### src/rtl/serial_sub_pkg.sv
// Shared types for the bit-serial subtractor: FSM state encoding and its width.
package serial_sub_pkg;
  localparam int STATE_W = 2;

  typedef enum logic [STATE_W-1:0] {
    ST_IDLE  = 2'd0,
    ST_SHIFT = 2'd1,
    ST_DONE  = 2'd2
  } state_t;
endpackage

### src/rtl/fs_cell.sv
// Combinational one-bit full subtractor: d = a - b - bin, bo = borrow out.
module fs_cell (
  input  logic a,
  input  logic b,
  input  logic bin,
  output logic d,
  output logic bo
);
  assign d  = a ^ b ^ bin;
  assign bo = (~a & b) | (~(a ^ b) & bin);
endmodule

### src/rtl/serial_subtractor.sv
// Bit-serial A - B - Bin, LSB first, one fs_cell reused every cycle.
// Optional SERIAL_SUB_OVERFLOW_EN adds a registered signed-overflow flag (ovf).
module serial_subtractor
  import serial_sub_pkg::*;
#(
  parameter int WIDTH = 8
) (
  input  logic             clk,
  input  logic             rst_n,
  input  logic             start,
  input  logic [WIDTH-1:0] a,
  input  logic [WIDTH-1:0] b,
  input  logic             bin,
  output logic             ready,
  output logic             busy,
  output logic             done,
  output logic [WIDTH-1:0] diff,
  output logic             bout
`ifdef SERIAL_SUB_OVERFLOW_EN
  ,
  output logic             ovf
`endif
);
  localparam int CNT_W = $clog2(WIDTH + 1);

  state_t           state;
  logic [WIDTH-1:0] a_sr, b_sr, res_sr;
  logic             br;
  logic [CNT_W-1:0] cnt;
  logic             d, bo, last;

  fs_cell u_cell (
    .a  (a_sr[0]),
    .b  (b_sr[0]),
    .bin(br),
    .d  (d),
    .bo (bo)
  );

  assign last = (cnt == CNT_W'(WIDTH - 1));

  always_ff @(posedge clk or negedge rst_n) begin
    if (!rst_n) begin
      state  <= ST_IDLE;
      a_sr   <= '0;
      b_sr   <= '0;
      res_sr <= '0;
      br     <= 1'b0;
      cnt    <= '0;
      ready  <= 1'b1;
      busy   <= 1'b0;
      done   <= 1'b0;
      diff   <= '0;
      bout   <= 1'b0;
`ifdef SERIAL_SUB_OVERFLOW_EN
      ovf    <= 1'b0;
`endif
    end else begin
      case (state)
        ST_IDLE: begin
          if (start) begin
            a_sr  <= a;
            b_sr  <= b;
            br    <= bin;
            cnt   <= '0;
            ready <= 1'b0;
            busy  <= 1'b1;
            state <= ST_SHIFT;
          end
        end
        ST_SHIFT: begin
          a_sr   <= a_sr >> 1;
          b_sr   <= b_sr >> 1;
          res_sr <= {d, res_sr[WIDTH-1:1]};
          br     <= bo;
          cnt    <= cnt + 1'b1;
          if (last) begin
            diff  <= {d, res_sr[WIDTH-1:1]};
            bout  <= bo;
`ifdef SERIAL_SUB_OVERFLOW_EN
            // On the last bit a_sr[0]/b_sr[0] are the operand MSBs and d is the result MSB
            ovf   <= (a_sr[0] ^ b_sr[0]) & (d ^ a_sr[0]);
`endif
            busy  <= 1'b0;
            done  <= 1'b1;
            state <= ST_DONE;
          end
        end
        ST_DONE: begin
          done  <= 1'b0;
          ready <= 1'b1;
          state <= ST_IDLE;
        end
        default: begin
          ready <= 1'b1;
          busy  <= 1'b0;
          done  <= 1'b0;
          state <= ST_IDLE;
        end
      endcase
    end
  end
endmodule

### config.mk
export PLATFORM = ihp-sg13g2
export DESIGN_NAME = serial_subtractor
export DESIGN_NICKNAME = d
export VERILOG_FILES = /design/src/rtl/serial_sub_pkg.sv /design/src/rtl/fs_cell.sv /design/src/rtl/serial_subtractor.sv
export SDC_FILE = /design/constraint.sdc
export NUM_CORES = 1
export LEC_CHECK = 0
export BUFFER_PORTS_ARGS = -buffer_cell sg13g2_buf_2
export CAP_MARGIN = 0
export CORE_MARGIN = 20
export CORE_UTILIZATION = 30
export CTS_CLUSTER_SIZE = 8
export DETAILED_ROUTE_END_ITERATION = 12
export PLACE_DENSITY = 0.45
export RECOVER_POWER = 50
export SYNTH_ARGS = -nofsm -noshare
export SYNTH_HDL_FRONTEND = slang
export SYNTH_SLANG_ARGS = --single-unit
### constraint.sdc
create_clock -name clk -period 1.2 [get_ports clk]
set_input_delay 0.12 -clock clk [delete_from_list [all_inputs] [get_ports clk]]
set_output_delay 0.12 -clock clk [all_outputs]
set_load 0.005 [all_outputs]
==> results of run 1 <==
-- state kept, by name, summed over array words and instances (netlist names) --
name and flops:
diff 8, bout 1, state 2, b_sr 8
ready 1, res_sr 7, busy 1, cnt 4
done 1, a_sr 8, br 1
-- worst max-delay path, cell delays in order (launching register included) --
cell	delay [ns]
dfrbpq_1	0.27
nand2b_1	0.18
nor3_2	0.13
buf_2	0.18
mux2_2	0.20
-- area by class of cell --
class                      count  area share [%]
sequential                    42            52.5
inverter                       6           0.833
multi-input combinational     90            32.3
clock buffer                   9            3.33
clock inverter                 6           0.833
timing repair buffer          49            10.3
-- logic make-up (layout without fill, tap and decap cells) --
group                  after synthesis  in the layout  synth area share, %
AND/OR/NAND/NOR                     24             24                 6.33
multiplexers                        46             46                 24.4
AO/OA/AOI/OAI                       18             18                 5.22
buffers and inverters               11             70                 3.38
XOR/XNOR                             2              2                0.844
flip-flops                          42             42                 59.8
-- through the flow --
stage	hold slack (ns)	instances	total power [mW]	instance area [um2]	setup slack (ns)
floorplan	0.217	143	4.16	3440	0.256
global placement	0.279	187	4.56	3780	0.215
detailed placement	0.277	187	4.58	3780	0.143
CTS	0.101	202	5.21	3940	0.110
global route	0.101	202	5.40	3920	0.0196
finish	0.114	202	5.10	3920	0.129
-- power by group through the flow --
stage	logic (mW)	registers, mW	clock network (mW)
floorplan	1.14	3.02	0
global placement	1.47	3.09	0
detailed placement	1.48	3.10	0
CTS	1.49	3.09	0.632
global route	1.57	3.14	0.691
finish	1.43	3.07	0.607
-- placed cells by master (no fill, tap or decap), drive strengths merged --
| cell type | instances |
|---|---|
| o21ai | 9 |
| nor3 | 2 |
| mux2 | 46 |
| a21oi | 4 |
| xnor2 | 2 |
| nand3b | 1 |
| nand3 | 2 |
| a21o | 2 |
| inv | 12 |
| nand2 | 4 |
| a22oi | 2 |
| a221oi | 1 |
| dfrbpq | 42 |
| nor2 | 4 |
| and2 | 1 |
| nand2b | 2 |
| buf | 58 |
| nor2b | 5 |
| or2 | 3 |
-- path summary, 6_finish.rpt --
| check | to | slack (ns) |
|---|---|---|
| hold / removal | ready | 0.11 |
| setup / recovery | diff[0] | 0.13 |
| min in group asynchronous | a_sr[1] | 0.18 |
| hold reg to reg | ready | 0.29 |
| setup reg to reg | diff[0] | 0.13 |
| max in group asynchronous | diff[0] | 0.48 |
-- routing by layer --
layer	GRT usage [%]	vias up	wire [um]
Metal4	0	0	41
Metal3	6.59	10	2730
Metal5	0	-	0
Metal2	9.65	546	3120
Metal1	-	648	-
==> impl_metrics.env, run 1 <==
export IMPL_io_pins=32
export IMPL_drt_iter0_markers=55
export IMPL_syn_instance_count=143
export IMPL_cts_resized=0
export IMPL_synth_area_top_cells="dfrbpq_1, mux2_1, o21ai_1, mux2_2, buf_8"
export IMPL_num_tap_cells=0
export IMPL_ys_top_cells_by_count="mux2_1, dfrbpq_1, o21ai_1, inv_1, nor2b_1"
export IMPL_ys_seq_area_share_pct=59.8
export IMPL_power_frac_comb_pct=27.9
export IMPL_min_period_over_period_pct=89.3
export IMPL_clkPwrFrac_pct=11.9
export IMPL_core_area_mm2=0.0109
export IMPL_drv_slew=0
export IMPL_maxCapViolations=0
export IMPL_slew_headroom_pct=90.8
export IMPL_place_gp_congestion=0.497
export IMPL_synth_top_cell_area_share_pct=59.8
export IMPL_hp_class="in2reg"
export IMPL_reg2reg_depth=4
export IMPL_ctsHoldBuffers=0
export IMPL_dr_pass1_iters=4
export IMPL_fin_setup_tns_ns=0
export IMPL_rows=27
export IMPL_critPathArrivalTime_ns=1.18
export IMPL_yosysTopAreaCell="dfrbpq_1"
export IMPL_htreeDepth=3
export IMPL_die_area_mm2=0.0216
export IMPL_hold_depth=3
export IMPL_grt_usage_pct=3.97
export IMPL_io_buffers=31
export IMPL_finalNetCount=218
export IMPL_grt_max_degree=9
export IMPL_leakagePower_nw=454
export IMPL_area_delta_synth_final_pct=14.0
export IMPL_rr_startpoint="state[0]"
export IMPL_fanout_violations=0
export IMPL_netSwitchingPower_mw=1.10
export IMPL_antenna_found_initial=0
export IMPL_finalHoldViolCount=0
export IMPL_drc=0
export IMPL_synth_distinct_cells=24
export IMPL_multi_input_area_mm2=0.00127
export IMPL_die_x_um=147
export IMPL_fill_cells=690
export IMPL_n_antenna_cell=0
export IMPL_p_per_area_mw_per_mm2=1300
export IMPL_root_buffer="buf_4"
export IMPL_period_needed_ns=1.07
export IMPL_seq_power_share_pct=60.2
export IMPL_yosysWarnings=1
export IMPL_regArea_mm2=0.00206
export IMPL_end_kind="flop"
export IMPL_grt_pass1_vias=1371
export IMPL_path_clk_slew_ns=0.04
export IMPL_start_util_pct=31.6
export IMPL_ys_flop_type="dfrbpq_1"
export IMPL_drive_gt1_share_pct=19.8
export IMPL_skew_ns=0.00443
export IMPL_finalSetupViolCount=0
export IMPL_status="complete, no violations"
export IMPL_rsz0062_at_grt="false"
export IMPL_totalWireLength_um=5890
export IMPL_overflow=0
export IMPL_cts_max_path_buffers=2
export IMPL_synth_area_mm2=0.00344
export IMPL_worstSetupStartpointType="flop"
export IMPL_avgViaCountPerCell=5.96
export IMPL_avgSynthCellArea_um2=24.1
export IMPL_synth_most_common_cell="mux2_1"
export IMPL_tightest_slew_ns=0.231
export IMPL_swShare_pct=21.6
export IMPL_worst_setup_path_type="reg2reg"
export IMPL_ir_drop_v=0.00633
export IMPL_ys_ff_latch=42
export IMPL_final_core_util_pct=36.1
export IMPL_critical_path_startpoint="state[0]"
export IMPL_cts_tree="done"
export IMPL_required_ns=1.31
export IMPL_vias=1204
export IMPL_cts_buffers=9
export IMPL_grt_first_pass_wirelength_um=9180
export IMPL_crit_fanout=8
export IMPL_syn_num_nets=163
export IMPL_fmax_ghz=0.933
export IMPL_clock_sinks=42
export IMPL_hpwl_um=4470
export IMPL_hp_start="start"
export IMPL_fp_dieH_um=147
export IMPL_worstSkewPairLatency_ns=0.23
export IMPL_post_cts_setup_buffers=0
export IMPL_ant_nets=0
export IMPL_wl_per_cell_um=29.2
export IMPL_p_int_mw=4.00
Note: power is estimated with default switching activity, not from simulation.
==> run 2: changes to the inputs <==
Settings changed: BUFFER_PORTS_ARGS -buffer_cell sg13g2_buf_2 to -buffer_cell sg13g2_buf_4.
==> run 2 against run 1 <==
- core utilization is 1.8 points higher
- routed wire length is 3.5% lower
- setup slack worse by 0.025 ns
- register-to-register slack worse by 0.03 ns
- die area stayed put
- non-clock buffer count stayed put
- largest power group unchanged
==> impl_metrics.env, run 2 (synthesis results as in run 1) <==
export IMPL_drc=0
export IMPL_top_regs="a_sr: 8 flops, b_sr: 8 flops, diff: 8 flops"
export IMPL_rows=27
export IMPL_fp_dieH_um=147
export IMPL_fmax_ghz=0.912
export IMPL_die_area_mm2=0.0216
export IMPL_finalHoldViolCount=0
export IMPL_die_x_um=147
export IMPL_grt_pass1_vias=1398
export IMPL_hold_slack_ns=0.0930
export IMPL_critPathMaxStageDelay_ns=0.26
export IMPL_overflow=0
export IMPL_num_tap_cells=0
export IMPL_end_kind="flop"
export IMPL_ctsHoldBuffers=0
export IMPL_finalNetCount=218
export IMPL_cts_max_path_buffers=2
export IMPL_avgViaCountPerCell=5.87
export IMPL_critical_path_startpoint="state[0]"
export IMPL_maxCapViolations=0
export IMPL_path_clk_slew_ns=0.04
export IMPL_worstSetupStartpointType="flop"
export IMPL_rr_startpoint="state[0]"
export IMPL_antenna_found_initial=0
export IMPL_worstPathCellList="nand2b_1, buf_1, mux2_1, mux2_1"
export IMPL_io_pins=32
export IMPL_critPathArrivalTime_ns=1.21
export IMPL_final_core_util_pct=37.8
export IMPL_crit_fanout=8
export IMPL_grt_max_degree=9
export IMPL_cp_slowest_cell="dfrbpq_1"
export IMPL_hp_start="start"
export IMPL_grt_usage_pct=3.91
export IMPL_dr_pass1_iters=3
export IMPL_slew_headroom_pct=90.2
export IMPL_wl_per_cell_um=28.2
export IMPL_dp_cells=187
export IMPL_min_period_over_period_pct=91.4
export IMPL_cts_buffers=9
export IMPL_worstSkewPairLatency_ns=0.23
export IMPL_period_needed_ns=1.10
export IMPL_clock_sinks=42
export IMPL_finalSetupViolCount=0
export IMPL_cts_resized=0
export IMPL_hpwl_um=4430
export IMPL_p_per_area_mw_per_mm2=1270
export IMPL_final_cell_mix="mux2_1, dfrbpq_1, buf_4, buf_1, inv_1"
export IMPL_required_ns=1.32
export IMPL_start_util_pct=31.6
export IMPL_tightest_slew_ns=0.247
export IMPL_totalWireLength_um=5690
export IMPL_core_area_mm2=0.0109
export IMPL_io_buffers=31
export IMPL_skew_ns=0.00261
export IMPL_drive_gt1_share_pct=20.3
export IMPL_reg2reg_depth=4
export IMPL_ir_drop_v=0.0195
export IMPL_fill_cells=681
export IMPL_place_gp_congestion=0.494
export IMPL_hp_class="in2reg"
export IMPL_hold_depth=3
export IMPL_n_antenna_cell=0
export IMPL_post_cts_setup_buffers=0
export IMPL_drv_slew=0
export IMPL_timing_critical_path_mode_cell="mux2_1"
export IMPL_grt_first_pass_wirelength_um=9010
export IMPL_rsz0062_at_grt="false"
export IMPL_drt_iter0_markers=36
export IMPL_worst_setup_path_type="reg2reg"
export IMPL_root_buffer="buf_4"
export IMPL_final_common_cell="mux2_1"
export IMPL_cts_tree="done"
export IMPL_instances_no_fill=202
export IMPL_status="complete, no violations"
export IMPL_ant_nets=0
export IMPL_fanout_violations=0
export IMPL_leakagePower_nw=446
export IMPL_htreeDepth=3
export IMPL_fin_setup_tns_ns=0
export IMPL_area_delta_synth_final_pct=19.6
export IMPL_vias=1185
-- run 2: critical path: cells and delay by family, from the launching register on --
| family | cells | cell delay [ns] |
|---|---|---|
| mux | 2 | 0.29 |
| simple gates | 1 | 0.20 |
| flops | 1 | 0.26 |
| buf+inv | 1 | 0.23 |
-- run 2: area by class of cell --
class	count	area, um2	share of cell area (%)
Sequential cell	42	2060	50.0
Clock buffer	9	131	3.18
Inverter	6	32.7	0.794
Clock inverter	6	32.7	0.794
Multi-Input combinational cell	90	1270	30.8
Timing Repair Buffer	49	593	14.4
-- run 2: final timing paths --
path	end	slack [ns]
worst max-delay path	b_sr[6]	0.10
worst min-delay path	ready	0.09
worst max register to register	b_sr[6]	0.10
worst min register to register	ready	0.29
min in group asynchronous	res_sr[3]	0.19
max in group asynchronous	res_sr[7]	0.70
-- run 2: metrics by stage --
stage / total power, mW / setup WS (ns) / cell area [um2]
4_1_cts: 5.32 / 0.104 / 4120
3_5_place_dp: 4.70 / 0.111 / 3960
3_3_place_gp: 4.68 / 0.161 / 3960
5_1_grt: 5.50 / 0.0419 / 4110
6_report: 5.21 / 0.104 / 4110
2_1_floorplan: 4.16 / 0.256 / 3440
-- run 2: routing by layer --
layer / vias up / track usage, % / routed length, um
Metal1: 653 / - / -
Metal2: 530 / 9.37 / 3000
Metal3: 2 / 6.59 / 2680
Metal4: 0 / 0 / 3
Metal5: - / 0 / 0
-- run 2: power by group --
group / total, mW / internal [mW] / switching, mW
clock network: 0.612 / 0.290 / 0.321
logic: 1.54 / 1.03 / 0.508
registers: 3.06 / 2.80 / 0.263
total: 5.21 / 4.12 / 1.09
==> run 3: changes to the inputs <==
Settings changed: RECOVER_POWER 50 to not set.
==> run 3 against run 2 <==
- critical path depth did not move
- sequential power hardly changed
- worst hold slack lost 0.00058 ns
- clock skew is essentially flat
- core utilization rose by 0.067 points
- largest cell class unchanged
- fmax up 0.15%
==> impl_metrics.env, run 3 (synthesis results as in run 1) <==
export IMPL_status="complete, no violations"
export IMPL_worstPathCellList="nand2b_1, buf_1, mux2_1, mux2_1"
export IMPL_timing_critical_path_mode_cell="mux2_1"
export IMPL_clock_sinks=42
export IMPL_clkPwrFrac_pct=11.7
export IMPL_critPathMaxStageDelay_ns=0.26
export IMPL_final_common_cell="mux2_1"
export IMPL_fill_cells=680
export IMPL_crit_fanout=8
export IMPL_rr_startpoint="state[0]"
export IMPL_place_gp_congestion=0.494
export IMPL_netSwitchingPower_mw=1.10
export IMPL_tightest_slew_ns=0.246
export IMPL_htreeDepth=3
export IMPL_wl_per_cell_um=28.1
export IMPL_die_x_um=147
export IMPL_rsz0062_at_grt="false"
export IMPL_routed_wl_metal4_um=3
export IMPL_post_cts_setup_buffers=0
export IMPL_path_clk_slew_ns=0.04
export IMPL_required_ns=1.31
export IMPL_min_period_over_period_pct=91.2
export IMPL_fmax_ghz=0.913
export IMPL_fp_dieH_um=147
export IMPL_grt_usage_pct=3.91
export IMPL_cp_buffers_inverters=1
export IMPL_io_buffers=31
export IMPL_end_kind="flop"
export IMPL_ant_nets=0
export IMPL_die_area_mm2=0.0216
export IMPL_wl_metal3_um=2690
export IMPL_swShare_pct=21.0
export IMPL_num_tap_cells=0
export IMPL_drt_iter0_markers=40
export IMPL_cp_slowest_cell="dfrbpq_1"
export IMPL_period_needed_ns=1.09
export IMPL_ctsHoldBuffers=0
export IMPL_p_int_mw=4.14
export IMPL_leakagePower_nw=446
export IMPL_fin_setup_tns_ns=0
export IMPL_fanout_violations=0
export IMPL_grt_max_degree=9
export IMPL_grt_first_pass_wirelength_um=9010
export IMPL_slew_headroom_pct=90.2
export IMPL_grt_pass1_vias=1398
export IMPL_cts_max_path_buffers=2
export IMPL_worstSetupStartpointType="flop"
export IMPL_cts_tree="done"
export IMPL_overflow=0
export IMPL_r2r_end="b_sr[6]"
export IMPL_top_regs="a_sr: 8 flops, b_sr: 8 flops, diff: 8 flops"
export IMPL_maxCapViolations=0
export IMPL_reg2reg_depth=4
export IMPL_rows=27
export IMPL_finalNetCount=218
export IMPL_area_delta_synth_final_pct=19.8
export IMPL_worstSkewPairLatency_ns=0.23
export IMPL_drive_gt1_share_pct=23.8
export IMPL_dr_pass1_iters=3
export IMPL_topRoutingLayerUsed="Metal4"
export IMPL_vias=1181
export IMPL_worst_setup_path_type="reg2reg"
export IMPL_ir_drop_v=0.0195
export IMPL_root_buffer="buf_4"
export IMPL_start_util_pct=31.6
export IMPL_hp_class="in2async"
export IMPL_io_pins=32
export IMPL_cts_buffers=9
export IMPL_finalSetupViolCount=0
export IMPL_metal2Wirelength_um=2990
export IMPL_drv_slew=0
export IMPL_cts_resized=0
export IMPL_avgViaCountPerCell=5.85
export IMPL_antenna_found_initial=0
export IMPL_totalWireLength_um=5690
export IMPL_p_per_area_mw_per_mm2=1270
export IMPL_hold_slack_ns=0.0924
export IMPL_seq_power_share_pct=58.6
export IMPL_skew_ns=0.00280
export IMPL_post_route_cell_area_mm2=0.00412
export IMPL_rrSetupSlack_ns=0.11
export IMPL_core_area_mm2=0.0109
export IMPL_n_antenna_cell=0
export IMPL_critPathArrivalTime_ns=1.21
export IMPL_final_cell_mix="mux2_1, dfrbpq_1, buf_4, buf_1, inv_1"
export IMPL_hpwl_um=4430
export IMPL_finalHoldViolCount=0
export IMPL_crit_family="multiplexers"
export IMPL_post_dp_cell_area_mm2=0.00396
export IMPL_power_frac_comb_pct=29.7
export IMPL_drc=0
## run 3: changes by cell type in the layout (fill, tap and decap cells not counted), sizes merged
cell | previous run | this run
dlygate4sd2 | 6 | 0
buf | 52 | 58
## run 3: final cells by class
cell class                      instances  area (um2)  area share [%]
Multi-Input combinational cell         90        1270            30.7
Clock buffer                            9         131            3.17
Sequential cell                        42        2060            49.9
Clock inverter                          6        32.7           0.793
Timing Repair Buffer                   49         601            14.6
Inverter                                6        32.7           0.793
## run 3: worst reg2reg max path: stages (launching register included)
cell	delay [ns]
dfrbpq_1	0.26
nand2b_1	0.20
buf_1	0.23
mux2_1	0.18
mux2_1	0.12
## run 3: worst max path at each step
stage,startpoint,end,slack [ns],cells past startpoint
2_1_floorplan,cnt[0],diff[7],0.26,4
3_3_place_gp,state[0],diff[0],0.16,4
3_5_place_dp,state[0],b_sr[6],0.11,4
4_1_cts,state[0],diff[6],0.10,4
5_1_grt,state[0],diff[6],0.04,4
6_report,state[0],b_sr[6],0.11,4
## run 3: per-stage QoR
stage	std cells	util, %	setup WS [ns]	power [mW]
finish	202	37.9	0.105	5.24
detailed placement	187	36.4	0.111	4.70
global route	202	37.9	0.0419	5.53
floorplan	143	-	0.256	4.16
CTS	202	37.9	0.104	5.32
global placement	187	36.4	0.161	4.68
## run 3: power by group through the flow
| stage | combinational, mW | clock (mW) | sequential, mW |
|---|---|---|---|
| global placement | 1.57 | 0 | 3.11 |
| detailed placement | 1.59 | 0 | 3.11 |
| floorplan | 1.14 | 0 | 3.02 |
| global route | 1.70 | 0.690 | 3.14 |
| finish | 1.56 | 0.613 | 3.07 |
| CTS | 1.60 | 0.634 | 3.09 |
## run 3: per-layer routing
| layer | GRT usage, % | up-vias |
|---|---|---|
| Metal4 | 0 | 0 |
| Metal5 | 0 | - |
| Metal2 | 9.37 | 525 |
| Metal1 | - | 654 |
| Metal3 | 6.59 | 2 |
